===== config.mk =====
export PLATFORM = ihp-sg13g2
export DESIGN_NAME = ps2_direction_input
export DESIGN_NICKNAME = d
export VERILOG_FILES = /design/src/rtl/ps2_direction_input.sv
export SDC_FILE = /design/constraint.sdc
export NUM_CORES = 1
export LEC_CHECK = 0
export BUFFER_PORTS_ARGS = -buffer_cell sg13g2_buf_2
export CORE_AREA = 35 35 118 182
export DETAILED_ROUTE_END_ITERATION = 10
export DIE_AREA = 0 0 153 217
export RECOVER_POWER = 50
export SKIP_CTS_REPAIR_TIMING = 1
export SYNTH_ARGS = -nofsm -noshare
export SYNTH_HDL_FRONTEND = slang
export SYNTH_SLANG_ARGS = --single-unit

===== constraint.sdc =====
create_clock -name clock -period 1.75 [get_ports clock]
set_input_delay 0.35 -clock clock [delete_from_list [all_inputs] [get_ports clock]]
set_output_delay 0.35 -clock clock [all_outputs]
set_load 0.01 [all_outputs]

===== src/rtl/ps2_direction_input.sv =====
// PS/2 keyboard receiver that decodes arrow/WASD make codes into a registered
// 32-bit player direction (1=up, 2=right, 3=down, 4=left) for the move1 input.
`timescale 1ns/1ps
module ps2_direction_input #(
    parameter int unsigned TIMEOUT_CYCLES = 50000,
    parameter int unsigned RESET_DIR      = 2
) (
    input  logic        clock,
    input  logic        reset,
    input  logic        ps2_clk,
    input  logic        ps2_data,
    output logic [31:0] move,
    output logic        byte_valid,
    output logic [7:0]  last_code,
    output logic        frame_error
);
    localparam logic [2:0] RESET_MOVE = RESET_DIR[2:0];

    typedef enum logic [1:0] {S_IDLE, S_DATA, S_PARITY, S_STOP} state_t;

    state_t      state_q, state_d;
    logic        clk_s1_q, clk_s1_d, clk_s2_q, clk_s2_d, clk_prev_q, clk_prev_d;
    logic        data_s1_q, data_s1_d, data_s2_q, data_s2_d;
    logic [2:0]  bit_cnt_q, bit_cnt_d;
    logic [7:0]  shift_q, shift_d;
    logic        par_ok_q, par_ok_d;
    logic [31:0] wd_q, wd_d;
    logic        ext_q, ext_d, brk_q, brk_d;
    logic [2:0]  move_q, move_d;
    logic [7:0]  last_code_q, last_code_d;
    logic        byte_valid_q, byte_valid_d;
    logic        frame_error_q, frame_error_d;
    logic        fall;
    logic [2:0]  cand;

    function automatic logic [2:0] map_code(input logic ext, input logic [7:0] code);
        logic [2:0] dir;
        dir = 3'd0;
        if (ext) begin
            case (code)
                8'h75: dir = 3'd1;
                8'h74: dir = 3'd2;
                8'h72: dir = 3'd3;
                8'h6B: dir = 3'd4;
                default: dir = 3'd0;
            endcase
        end else begin
            case (code)
                8'h1D: dir = 3'd1;
                8'h23: dir = 3'd2;
                8'h1B: dir = 3'd3;
                8'h1C: dir = 3'd4;
                default: dir = 3'd0;
            endcase
        end
        return dir;
    endfunction

    function automatic logic is_opposite(input logic [2:0] a, input logic [2:0] b);
        return (a == 3'd1 && b == 3'd3) || (a == 3'd3 && b == 3'd1) ||
               (a == 3'd2 && b == 3'd4) || (a == 3'd4 && b == 3'd2);
    endfunction

    always_ff @(posedge clock or posedge reset) begin
        if (reset) begin
            state_q       <= S_IDLE;
            clk_s1_q      <= 1'b1;
            clk_s2_q      <= 1'b1;
            clk_prev_q    <= 1'b1;
            data_s1_q     <= 1'b1;
            data_s2_q     <= 1'b1;
            bit_cnt_q     <= 3'd0;
            shift_q       <= 8'h00;
            par_ok_q      <= 1'b0;
            wd_q          <= 32'd0;
            ext_q         <= 1'b0;
            brk_q         <= 1'b0;
            move_q        <= RESET_MOVE;
            last_code_q   <= 8'h00;
            byte_valid_q  <= 1'b0;
            frame_error_q <= 1'b0;
        end else begin
            state_q       <= state_d;
            clk_s1_q      <= clk_s1_d;
            clk_s2_q      <= clk_s2_d;
            clk_prev_q    <= clk_prev_d;
            data_s1_q     <= data_s1_d;
            data_s2_q     <= data_s2_d;
            bit_cnt_q     <= bit_cnt_d;
            shift_q       <= shift_d;
            par_ok_q      <= par_ok_d;
            wd_q          <= wd_d;
            ext_q         <= ext_d;
            brk_q         <= brk_d;
            move_q        <= move_d;
            last_code_q   <= last_code_d;
            byte_valid_q  <= byte_valid_d;
            frame_error_q <= frame_error_d;
        end
    end

    always_comb begin
        clk_s1_d      = ps2_clk;
        clk_s2_d      = clk_s1_q;
        clk_prev_d    = clk_s2_q;
        data_s1_d     = ps2_data;
        data_s2_d     = data_s1_q;
        state_d       = state_q;
        bit_cnt_d     = bit_cnt_q;
        shift_d       = shift_q;
        par_ok_d      = par_ok_q;
        ext_d         = ext_q;
        brk_d         = brk_q;
        move_d        = move_q;
        last_code_d   = last_code_q;
        byte_valid_d  = 1'b0;
        frame_error_d = 1'b0;
        cand          = 3'd0;
        fall          = clk_prev_q & ~clk_s2_q;

        if (state_q == S_IDLE || fall)
            wd_d = 32'd0;
        else if (wd_q < TIMEOUT_CYCLES)
            wd_d = wd_q + 32'd1;
        else
            wd_d = wd_q;

        // A real edge wins over an expiring watchdog in the same cycle.
        if (state_q != S_IDLE && !fall && wd_q >= TIMEOUT_CYCLES) begin
            state_d       = S_IDLE;
            frame_error_d = 1'b1;
            ext_d         = 1'b0;
            brk_d         = 1'b0;
            wd_d          = 32'd0;
        end else if (fall) begin
            case (state_q)
                S_IDLE: begin
                    if (!data_s2_q) begin
                        state_d   = S_DATA;
                        bit_cnt_d = 3'd0;
                    end
                end
                S_DATA: begin
                    shift_d   = {data_s2_q, shift_q[7:1]};
                    bit_cnt_d = bit_cnt_q + 3'd1;
                    if (bit_cnt_q == 3'd7)
                        state_d = S_PARITY;
                end
                S_PARITY: begin
                    par_ok_d = ^{shift_q, data_s2_q};
                    state_d  = S_STOP;
                end
                S_STOP: begin
                    state_d = S_IDLE;
                    if (data_s2_q && par_ok_q) begin
                        byte_valid_d = 1'b1;
                        last_code_d  = shift_q;
                        if (shift_q == 8'hE0) begin
                            ext_d = 1'b1;
                        end else if (shift_q == 8'hF0) begin
                            brk_d = 1'b1;
                        end else begin
                            ext_d = 1'b0;
                            brk_d = 1'b0;
                            if (!brk_q)
                                cand = map_code(ext_q, shift_q);
                            if (cand != 3'd0 && !is_opposite(cand, move_q))
                                move_d = cand;
                        end
                    end else begin
                        frame_error_d = 1'b1;
                        ext_d         = 1'b0;
                        brk_d         = 1'b0;
                    end
                end
                default: state_d = S_IDLE;
            endcase
        end
    end

    assign move        = {29'd0, move_q};
    assign byte_valid  = byte_valid_q;
    assign last_code   = last_code_q;
    assign frame_error = frame_error_q;
endmodule


# --- Yosys cells after proc, flatten, opt, wreduce, memory -nomap -nowiden ---
# Cells that the tools add are included.
totals:
  reg_bits: 66
classes:
  n_addsub: 2
  n_lt_le_gt_ge: 2
  eq_ne: 27
  n_mux: 40
  bitwise_logic: 5
  n_reduce_logical: 30
ops:
  columns: ["operator", "n"]
  rows:
  - ["$mux 32", 3]
  - ["$add 32x1->32 const B", 1]
  - ["$eq 8x7->1 const B", 4]
  - ["$ge 32x16->1 const B", 1]
  - ["$lt 32x16->1 const B", 1]
  - ["$mux 3", 9]
  - ["$eq 8x5->1 const B", 3]
  - ["$pmux 3 s4", 2]
  - ["$mux 1", 20]
  - ["$eq 8x8->1 const B", 2]
  - ["$reduce_and 3->1", 5]
  - ["$eq 3x2->1 const B", 4]
  - ["$eq 3x3->1 const B", 3]
  - ["$reduce_xor 9->1", 1]
  - ["$eq 8x6->1 const B", 1]
  - ["$logic_and 1x1->1", 8]
  - ["$mux 2", 4]
  - ["$pmux 2 s4", 1]
  - ["$reduce_and 4->1", 2]
  - ["$reduce_bool 2->1", 4]
  - ["$reduce_and 7->1", 1]
  - ["$eq 3x1->1 const B", 2]
  - ["$ne 3x3->1 const B", 2]
  - ["$pmux 3 s2", 1]
  - ["other kinds (12)", 21]

# --- Depth between registers and ports, before layout ---
# Gate-level depths: netlist (run 1).
depth:
  depth_word: 18
  ltp_mapped: 8

# --- Worst setup path before layout (run 1) ---
# No wires, ideal clock.
synth_path:
  path_type: "flip-flop to flip-flop"
  start: "register clk_s2_q (netlist: clk_prev_d)"
  end: "register move_q[1]"
  setup_time_ns: 0.123
  arrival_ns: 1.148
  required_ns: 1.627
  path_slack_ns: 0.479
  stages_incl_launch_ff: 8
  synth_period_minus_slack_ns: 1.271
  cell_sequence: "dfrbpq_1 > nor2b_2 > and4_1 > buf_8 > nor2b_2 > o21ai_1 > nor4_2 > mux2_1"
synth_between:
  elab_chain_len: 7
synth_rtl:
  columns: ["element", "line", "text"]
  rows:
  - ["start: declaration", "22", "logic clk_s1_q, clk_s1_d, clk_s2_q, clk_s2_d, clk_prev_q, clk_prev_d;"]
  - ["start signal: assignment", "85", "clk_s2_q <= clk_s2_d;"]
  - ["$not 1->1 (*)", "119", "fall = clk_prev_q & ~clk_s2_q;"]
  - ["$and 1x1->1 (*)", "119", null]
  - ["$logic_not 1->1", "129", "if (state_q != S_IDLE && !fall && wd_q >= TIMEOUT_CYCLES) begin"]
  - ["$logic_and 1x1->1 (2 in series)", "129", null]
  - ["$not 1->1 (no line)", null, null]
  - ["$reduce_and 7->1 (no line) (*)", null, null]
  - ["end signal: assignment", "95", "move_q <= move_d;"]
  - ["end: declaration", "29", "logic [2:0] move_q, move_d;"]
# Mark *: on every way between the ends. The rest lies on a longest branch, timed or not.
# A chain may end at the register's enable or synchronous reset.

# --- Worst setup path in the final report (run 1) ---
# Same ends and word-level chain as after synthesis.

==> results of run 1 <==
power by group through the flow:
stage / Clock (W) / Sequential, W / Combinational (W)
after floorplan: 0 / 0.00187 / 0.000381
after global placement: 0 / 0.00190 / 0.000449
after detailed placement: 0 / 0.00191 / 0.000450
after CTS: 0.000683 / 0.00189 / 0.000455
after global routing: 0.000727 / 0.00191 / 0.000513
final: 0.000664 / 0.00189 / 0.000453
layer usage:
metal	global-route usage [%]	wire length [um]	up-vias
Metal5	0	0	-
Metal4	0	237	0
Metal3	4.34	2840	38
Metal2	9.17	4630	767
Metal1	-	-	954
through the flow:
stage | instances | power [W]
floorplan | 294 | 0.00225
global placement | 291 | 0.00235
detailed placement | 291 | 0.00236
CTS | 306 | 0.00303
global route | 306 | 0.00315
finish | 306 | 0.00301
worst register-to-register path, stage delays in order (launching register included):
cell      delay [ns]
dfrbpq_1        0.20
nor2b_1         0.27
and4_1          0.27
nor2b_2         0.13
o21ai_1         0.12
nor4_2          0.18
mux2_1          0.18
how the worst max path moves through the flow:
| stage | endpoint | cells after the start |
|---|---|---|
| finish | move_q[1]$_DFFE_PP1P_ | 6 |
| global route | move_q[1]$_DFFE_PP1P_ | 6 |
| global placement | move_q[1]$_DFFE_PP1P_ | 6 |
| floorplan | bit_cnt_q[0]$_DFFE_PP0P_ | 1 |
| CTS | move_q[1]$_DFFE_PP1P_ | 6 |
| detailed placement | move_q[1]$_DFFE_PP1P_ | 6 |
cell families after synthesis:
group                     count (synthesis)
and+or+nand+nor                          91
buffers and inverters                    54
DFF                                      50
AOI/OAI and AO/OA                        34
xor gates and xnor gates                 22
muxes                                    14
other                                     1
cell type report:
type                    count  area share, %
multi-input cells         161           35.2
tie cells                  29           4.20
flip-flops and latches     50           48.9
inverters                  17           1.85
clock buffers               9           4.24
repair buffers             34           5.03
clock inverters             6          0.652
sequential cells by signal, summed over array words and instances (netlist names), 2 cells and up:
register / flops
wd_q: 16
last_code: 8
shift_q: 8
bit_cnt_q: 3
move_q: 3
state_q: 2
layout by cell type (no fill, tap or decap), types with 9 or more instances in the layout:
master,count
inv_1,23
buf_1,31
nor2_1,23
dfrbpq_1,50
o21ai_1,21
xnor2_1,13
mux2_1,14
xor2_1,9
nand2_1,21
buf_8,9
tielo,29
==> flow_summary_export.csv, run 1 <==
group,metric,value,unit
sta,drv_slew,0,
die,nWellTaps,0,
power,comb_power_share,15.0,%
logic_synthesis,synth_comb_area_leader,"simple AND/OR/NAND/NOR gates",
worst_setup_path,cp-start-kind,"flop",
logic_synthesis,avgSynthCellArea,17.4,um^2
die,ios,46,
sta,finalHoldWorstSlack,0.192,ns
place,hpwl,6.28,mm
die,die_area,0.0332,mm^2
layout,seq_area,0.00245,mm^2
route,vias,1759,
sta,finClkSkew,0.00350,ns
power,power.density,601,mW/mm^2
clocking,clk_pin_slew,0.03,ns
sta,fin_ws,0.298,ns
worst_setup_path,worstPathArrival,1.51,ns
sta,hold_viol,0,
clocking,cts.path.max_buffers,2,
worst_setup_path,reg2reg_depth,6,
logic_synthesis,yosysWarnings,1,
clocking,cts_tree,"built",
global_route,gr-total-overflow,0,
layout,multi_input_area,0.00176,mm^2
worst_setup_path,crit_chain,"nor2b_1, and4_1, nor2b_2, o21ai_1, nor4_2, mux2_1",
global_route,grt_util_all_layers,3.26,%
clocking,clkLatencyLatePin,0.17,ns
logic_synthesis,synth-xor-area-share,6.89,%
worst_setup_path,worstReg2RegStart,"clk_prev_d$_DFF_PP1_",
logic_synthesis,synth_top_cell_by_area,"dfrbpq_1",
die,row_count,38,
logic_synthesis,yosysTopAreaCellShare,52.9,%
layout,area_growth,8.19,%
sta,drv_fanout,0,
worst_setup_path,r2r-end,"move_q[1]$_DFFE_PP1P_",
layout,finalNetCount,306,
worst_setup_path,cp_top_family,"simple AND/OR/NAND/NOR gates",
route,drtIter0Drc,66,
power,seqPwrFrac,62.9,%
flow_run,maxCapViolations,0,
route,wl_per_cell,25.2,um
worst_setup_path,critPathRequiredTime,1.81,ns
clocking,cts_root_buffer,"buf_8",
status,status,"finished, final reports clean",
logic_synthesis,synth-main-ff-cell,"dfrbpq_1",
min_path,hold_class,"reg2reg",
power,leakage,443,nW
min_path,hold_start,"clk_s1_q$_DFF_PP1_",
worst_setup_path,slowest_stage,"nor2b_1",
sta,clock.fmax,689,MHz
route,vias_per_cell,5.75,
route,drt_first_pass_iters,4,
logic_synthesis,yosys.area_share.simple,18.5,%
worst_setup_path,cp_max_fo,7,
layout,post-route-util,42.3,%
logic_synthesis,yosysMostFrequentCell,"dfrbpq_1",
clocking,htreeDepth,3,
sta,grt_setup_unrepaired,"no",
worst_setup_path,crit_type,"reg2reg",
route,ant_nets,0,
logic_synthesis,synth_cell_type_count,31,
layout,num-fill-cells,737,
clocking,cts_buffers,9,
logic_synthesis,syn-cell-area,0.00463,mm^2
sta,tightest_slew,0.285,ns
global_route,grt_pass1_wl,12.2,mm
logic_synthesis,ys_seq_area_share,52.9,%
power,ir_drop,5.16,mV
logic_synthesis,muxShareOfSynthArea,5.48,%
layout,final_layout_size_suffix_gt1_share,5.88,%
logic_synthesis,syn_inst,266,
min_path,hold_depth,0,
global_route,grt_max_degree,9,
worst_setup_path,critPathLaunch,"clk_prev_d$_DFF_PP1_",
clocking,cts_sinks,50,
logic_synthesis,synthTopCellsByCount,"dfrbpq_1, buf_1, nor2_1",
sta,relSlewSlack,88.6,%
power,p_int,0.00235,W
global_route,antenna_found_initial,0,
logic_synthesis,synth-compound-area-share,7.24,%
die,start_util,39.1,%
min_path,whs_endpoint,"clk_prev_d$_DFF_PP1_",
sta,layout_min_cycle_time,1.45,ns
power,p_clk_share,22.1,%
place,pre_cts_ws,0.359,ns
sta,fin_tns_setup,0,ns
place,dpl_cell_area,0.00479,mm^2
die,dieWidth,153,um
power,p_switching,0.000662,W
logic_synthesis,synth-seq-cells,50,
worst_setup_path,cp_slowest_stage_delay,0.27,ns
layout,antennaDiodeCount,0,
die,die_h,217,um
worst_setup_path,r2r_slack,0.30,ns
route,wl,7.71,mm
power,p_sw_share,22.0,%
worst_setup_path,end_kind,"flop",
place,portBuffers,16,
global_route,grt_pass1_vias,1754,
sta,setup_viol,0,
sta,min_period_over_period,83.0,%
worst_setup_path,worst-path-buf-inv,0,
route,remaining_drc_errors,0,
place,gp_congestion,0.516,
die,core,0.0119,mm^2
layout,stdcell_area,0.00501,mm^2
logic_synthesis,synth_area_leaders,"dfrbpq_1, mux2_1, buf_1",
(Power assumes the default switching activity.)
==> run 2, diff against run 1 <==
ABC_AREA = 1   (was unset)
CORE_AREA = 35 35 117 180   (was 35 35 118 182)
DIE_AREA = 0 0 152 215   (was 0 0 153 217)
clock period = 1.2 ns   (was 1.75 ns; I/O delays follow)
==> run 2 against run 1 <==
  * Cell area up 11%
  * Utilization rose by 6.5 points
  * Wire length rose by 9.9%
  * Critical endpoint is now wd_q[15]$_DFF_PP0_
  * Largest cell class unchanged
  * Highest routed layer unchanged
==> flow_summary_export.csv, run 2 <==
group,metric,value,unit
die,dieWidth,152,um
power,p_sw_share,23.9,%
logic_synthesis,synth_comb_area_leader,"simple AND/OR/NAND/NOR gates",
place,portBuffers,16,
place,gp_congestion,0.533,
route,wl_metal2,4.37,mm
worst_setup_path,end_kind,"flop",
global_route,antenna_found_initial,0,
sta,hold_viol,0,
die,nWellTaps,0,
logic_synthesis,yosysMostFrequentCell,"dfrbpq_1",
global_route,gr-total-overflow,0,
logic_synthesis,synthTopCellsByCount,"dfrbpq_1, nand2_1, inv_1, nor2_1, buf_1",
clocking,cts_tree,"built",
clocking,clk_pin_slew,0.03,ns
worst_setup_path,cp-start-kind,"flop",
route,drt_first_pass_iters,4,
power,power.density,886,mW/mm^2
sta,drv_fanout,0,
power,p_clk_share,19.7,%
layout,antennaDiodeCount,0,
route,wl_metal4,273,um
logic_synthesis,yosys.area_share.simple,26.0,%
logic_synthesis,yosysTopAreaCellShare,54.1,%
logic_synthesis,yosysWarnings,1,
sta,setup_viol,0,
layout,num-fill-cells,699,
die,start_util,39.7,%
sta,finClkSkew,0.00467,ns
place,hpwl,6.74,mm
place,pre_cts_ws,-0.0480,ns
layout,top_register,"wd_q",
logic_synthesis,synth-seq-cells,50,
power,seqPwrFrac,58.6,%
worst_setup_path,crit_type,"reg2reg",
logic_synthesis,synth_area_leaders,"dfrbpq_1, nand2_1, nor2_1",
global_route,grt_util_all_layers,3.58,%
logic_synthesis,ys_seq_area_share,54.1,%
die,die_h,215,um
global_route,grt_max_degree,9,
clocking,cts_sinks,50,
sta,grt_setup_unrepaired,"yes",
layout,layout_common_cells,"buf_1, inv_1, dfrbpq_1, nand2_1, nor2_1",
worst_setup_path,worstPathArrival,1.24,ns
logic_synthesis,synth_cell_type_count,23,
worst_setup_path,worst-path-buf-inv,1,
route,drtIter0Drc,85,
sta,tightest_slew,0.227,ns
sta,fin_ws,0.0123,ns
worst_setup_path,slowest_stage,"dfrbpq_2",
clocking,cts.path.max_buffers,2,
sta,clock.fmax,842,MHz
sta,layout_min_cycle_time,1.19,ns
die,ios,46,
power,p_switching,0.00118,W
logic_synthesis,synth-main-ff-cell,"dfrbpq_1",
sta,relSlewSlack,90.9,%
route,ant_nets,0,
route,wl,8.47,mm
min_path,hold_class,"in2reg",
layout,finalNetCount,400,
route,vias_per_cell,5.23,
global_route,grt_pass1_wl,13.2,mm
layout,post-route-util,48.8,%
layout,final_common_cell,"buf_1",
logic_synthesis,syn-cell-area,0.00453,mm^2
worst_setup_path,critPathRequiredTime,1.25,ns
flow_run,maxCapViolations,0,
global_route,grt_pass1_vias,2120,
logic_synthesis,synth-xor-area-share,2.24,%
sta,min_period_over_period,99.0,%
sta,drv_slew,0,
die,core,0.0114,mm^2
clocking,cts_root_buffer,"buf_8",
worst_setup_path,cp_slowest_stage_delay,0.19,ns
route,wl_per_cell,21.2,um
clocking,clkLatencyLatePin,0.17,ns
worst_setup_path,cp_max_fo,3,
logic_synthesis,avgSynthCellArea,14.6,um^2
route,wl_metal3,3.83,mm
sta,fin_tns_setup,0,ns
power,ir_drop,5.99,mV
clocking,htreeDepth,3,
die,die_area,0.0327,mm^2
power,leakage,386,nW
worst_setup_path,crit_chain,"nand2_2, nor3_2, nand3_1, nor3_2, nand3_1, buf_4, nor3_2, nand3_1, a21oi_1",
die,row_count,37,
route,vias,2092,
logic_synthesis,synth-compound-area-share,7.33,%
layout,largest_reg_flops,16,
power,p_int,0.00376,W
layout,final_layout_size_suffix_gt1_share,19.8,%
power,comb_power_share,21.8,%
worst_setup_path,cp_top_family,"simple AND/OR/NAND/NOR gates",
sta,finalHoldWorstSlack,0.169,ns
layout,area_growth,22.9,%
power,power,0.00493,W
logic_synthesis,muxShareOfSynthArea,0,%
status,status,"finished, final reports clean",
logic_synthesis,syn_inst,310,
logic_synthesis,synth_top_cell_by_area,"dfrbpq_1",
clocking,cts_buffers,9,
route,remaining_drc_errors,0,
==> run 2: cell count changes in the layout (fill, tap and decap cells not counted), moves of 9 or more <==
cell and change:
buf_1 +21, inv_1 +19, buf_2 +18, nand2_1 +17
mux2_1 -14, nor3_1 +13, nor2_1 +11, nand3_1 +9
==> run 2: worst paths after layout <==
kind / startpoint / end / slack [ns] / depth (start not counted)
min: ps2_clk / clk_s1_q$_DFF_PP1_ / 0.17 / 2
max in group asynchronous: reset / wd_q[2]$_DFF_PP0_ / 0.25 / 4
min reg2reg: data_s1_q$_DFF_PP1_ / data_s2_q$_DFF_PP1_ / 0.19 / 0
max reg2reg: wd_q[1]$_DFF_PP0_ / wd_q[15]$_DFF_PP0_ / 0.01 / 9
max: wd_q[1]$_DFF_PP0_ / wd_q[15]$_DFF_PP0_ / 0.01 / 9
min in group asynchronous: reset / shift_q[6]$_DFFE_PP0P_ / 0.41 / 2
==> run 2: power by group through the flow <==
stage / logic [W] / clock network (W) / registers [W]
2_1_floorplan: 0.000586 / 0 / 0.00288
3_3_place_gp: 0.000961 / 0 / 0.00287
3_5_place_dp: 0.000978 / 0 / 0.00288
4_1_cts: 0.000985 / 0.000997 / 0.00286
5_1_grt: 0.00121 / 0.00106 / 0.00292
6_report: 0.00107 / 0.000971 / 0.00289
==> run 2: per-stage QoR <==
stage | area (um^2) | cells
4_1_cts | 5350 | 394
2_1_floorplan | 4730 | 338
5_1_grt | 5560 | 400
3_5_place_dp | 5100 | 379
3_3_place_gp | 5100 | 379
6_report | 5560 | 400
==> run 2: layout make-up <==
cell class	instances	area (um^2)	area share [%]
Sequential cell	50	2460	44.3
Tie cell	29	210	3.78
Multi-Input combinational cell	185	1720	31.0
Clock buffer	9	212	3.81
Clock inverter	6	32.7	0.587
Timing Repair Buffer	79	682	12.3
Inverter	42	240	4.30
==> run 2: logic make-up (layout without fill, tap and decap cells) <==
| family | count (synthesis) | in the layout |
|---|---|---|
| AO/OA/AOI/OAI | 36 | 36 |
| XOR/XNOR | 7 | 7 |
| buffers and inverters | 74 | 136 |
| flip-flops | 50 | 50 |
| other | 1 | 29 |
| AND/OR/NAND/NOR | 142 | 142 |
==> run 2: metal layers <==
metal	vias up	share of wire, %	track usage, %
Metal1	1154	-	-
Metal2	893	52	8.58
Metal3	45	45	5.98
Metal4	0	3.2	0.0688
Metal5	-	0	0
==> run 3, diff against run 2 <==
clock period = 1.5 ns   (was 1.2 ns; I/O delays follow)
==> run 3 against run 2 <==
  * Largest cell class unchanged
  * Fmax fell by 13%
  * Critical endpoint unchanged
  * Hold slack improved by 0.023 ns
  * Critical path depth did not move
  * Largest power group unchanged
  * Combinational power fell by 40%
  * Global-route usage fell by 0.096 points
  * Highest routed layer unchanged
==> flow_summary_export.csv, run 3 (synthesis gave the netlist of run 2 again) <==
group,metric,value,unit
flow_run,maxCapViolations,0,
global_route,grt-busiest-layer,"Metal2",
place,hpwl,6.55,mm
sta,finClkSkew,0.00145,ns
worst_setup_path,slowest_stage,"dfrbpq_1",
die,core,0.0114,mm^2
route,ant_nets,0,
power,p_int,0.00286,W
clocking,cts.path.max_buffers,2,
status,status,"finished, final reports clean",
global_route,grt_use_metal3,5.61,%
clocking,cts_root_buffer,"buf_8",
route,drt_first_pass_iters,4,
worst_setup_path,end_kind,"flop",
sta,tightest_slew,0.244,ns
route,remaining_drc_errors,0,
sta,min_period_over_period,90.8,%
layout,num-fill-cells,722,
sta,finalHoldWorstSlack,0.192,ns
clocking,cts_buffers,9,
power,seqPwrFrac,62.1,%
clocking,cts_tree,"built",
worst_setup_path,worstPathArrival,1.41,ns
place,pre_cts_ws,0.0917,ns
global_route,grt_util_all_layers,3.48,%
die,nWellTaps,0,
layout,area_growth,11.6,%
layout,largest_reg_flops,16,
layout,final_layout_size_suffix_gt1_share,8.12,%
global_route,grt_use_metal2,8.69,%
clocking,htreeDepth,3,
sta,fin_ws,0.138,ns
route,vias_per_cell,5.48,
place,gp_congestion,0.522,
die,die_h,215,um
clocking,clkLatencyLatePin,0.17,ns
sta,relSlewSlack,90.3,%
layout,top_register,"wd_q",
global_route,grt_pass1_wl,12.7,mm
sta,hold_viol,0,
layout,finalNetCount,357,
layout,fin_cells,357,
global_route,grt_max_degree,9,
route,wl,8.04,mm
layout,final_common_cell,"dfrbpq_1",
route,drtIter0Drc,111,
sta,setup_viol,0,
die,dieWidth,152,um
sta,drv_slew,0,
sta,layout_min_cycle_time,1.36,ns
global_route,gr-total-overflow,0,
die,row_count,37,
route,vias,1956,
sta,fin_tns_setup,0,ns
worst_setup_path,crit_type,"reg2reg",
power,p_clk_share,20.8,%
power,leakage,411,nW
worst_setup_path,critPathRequiredTime,1.55,ns
power,ir_drop,4.11,mV
sta,grt_setup_unrepaired,"no",
power,comb_power_share,17.1,%
place,portBuffers,16,
worst_setup_path,cp_slowest_stage_delay,0.20,ns
layout,antennaDiodeCount,0,
clocking,cts_sinks,50,
worst_setup_path,crit_chain,"nand2_2, nor3_2, nand3_1, nor3_2, nand3_1, buf_4, nor3_2, nand3_1, a21oi_1",
clocking,clk_pin_slew,0.03,ns
worst_setup_path,cp_max_fo,4,
sta,drv_fanout,0,
route,wl_per_cell,22.5,um
worst_setup_path,cp-start-kind,"flop",
global_route,grt_pass1_vias,1955,
power,power.density,738,mW/mm^2
power,p_sw_share,23.4,%
sta,clock.fmax,734,MHz
layout,layout_common_cells,"dfrbpq_1, inv_1, nand2_1, nor2_1, buf_1",
global_route,antenna_found_initial,0,
min_path,hold_class,"reg2reg",
place,place_inst,340,
die,start_util,39.7,%
global_route,metal4_usage,0,%
die,ios,46,
die,die_area,0.0327,mm^2
power,p_switching,0.000874,W
run 3: cell count changes in the layout (fill, tap and decap cells not counted), sizes merged:
cell,before,now
buf,88,45
run 3: layer usage:
metal	wire length [um]	up-vias	part of all wire, %
Metal1	-	1069	-
Metal4	218	0	2.7
Metal3	3630	33	45
Metal5	0	-	0
Metal2	4200	854	52
run 3: layout make-up:
cell class	instances	area [um^2]	share of cell area (%)
clock buffers	9	212	4.20
clock inverters	6	32.7	0.646
inverters	42	229	4.52
multi-input cells	185	1640	32.5
flip-flops and latches	50	2450	48.5
tie cells	29	210	4.17
repair buffers	36	276	5.46
run 3: critical path, delay by kind of cell (launching register included):
family                 cells  cell delay (ns)
AOI/OAI and AO/OA          1             0.08
buffers and inverters      1             0.10
DFF                        1             0.20
and+or+nand+nor            7             0.87
run 3: path summary, 6_finish.rpt:
kind | startpoint | endpoint | slack (ns) | depth (start not counted)
worst max register to register | wd_q[0]$_DFF_PP0_ | wd_q[15]$_DFF_PP0_ | 0.14 | 9
worst min register to register | data_s1_q$_DFF_PP1_ | data_s2_q$_DFF_PP1_ | 0.19 | 0
max in group asynchronous | reset | last_code[4]$_DFFE_PP0P_ | 0.51 | 4
worst min-delay path | data_s1_q$_DFF_PP1_ | data_s2_q$_DFF_PP1_ | 0.19 | 0
min in group asynchronous | reset | ext_q$_DFFE_PP0P_ | 0.48 | 2
worst max-delay path | wd_q[0]$_DFF_PP0_ | wd_q[15]$_DFF_PP0_ | 0.14 | 9
run 3: through the flow:
step | total power [W] | utilization, % | cell area, um^2
after detailed placement | 0.00296 | 41.9 | 4780
final | 0.00373 | 44.3 | 5050
after floorplan | 0.00277 | - | 4730
after global routing | 0.00393 | 44.3 | 5050
after global placement | 0.00294 | 41.9 | 4780
after CTS | 0.00376 | 44.0 | 5030
run 3: power groups by stage:
stage	logic [W]	registers [W]	clock network, W
6_report	0.000639	0.00232	0.000777
5_1_grt	0.000738	0.00234	0.000846
4_1_cts	0.000641	0.00231	0.000804
3_5_place_dp	0.000632	0.00233	0
3_3_place_gp	0.000621	0.00232	0
2_1_floorplan	0.000469	0.00231	0
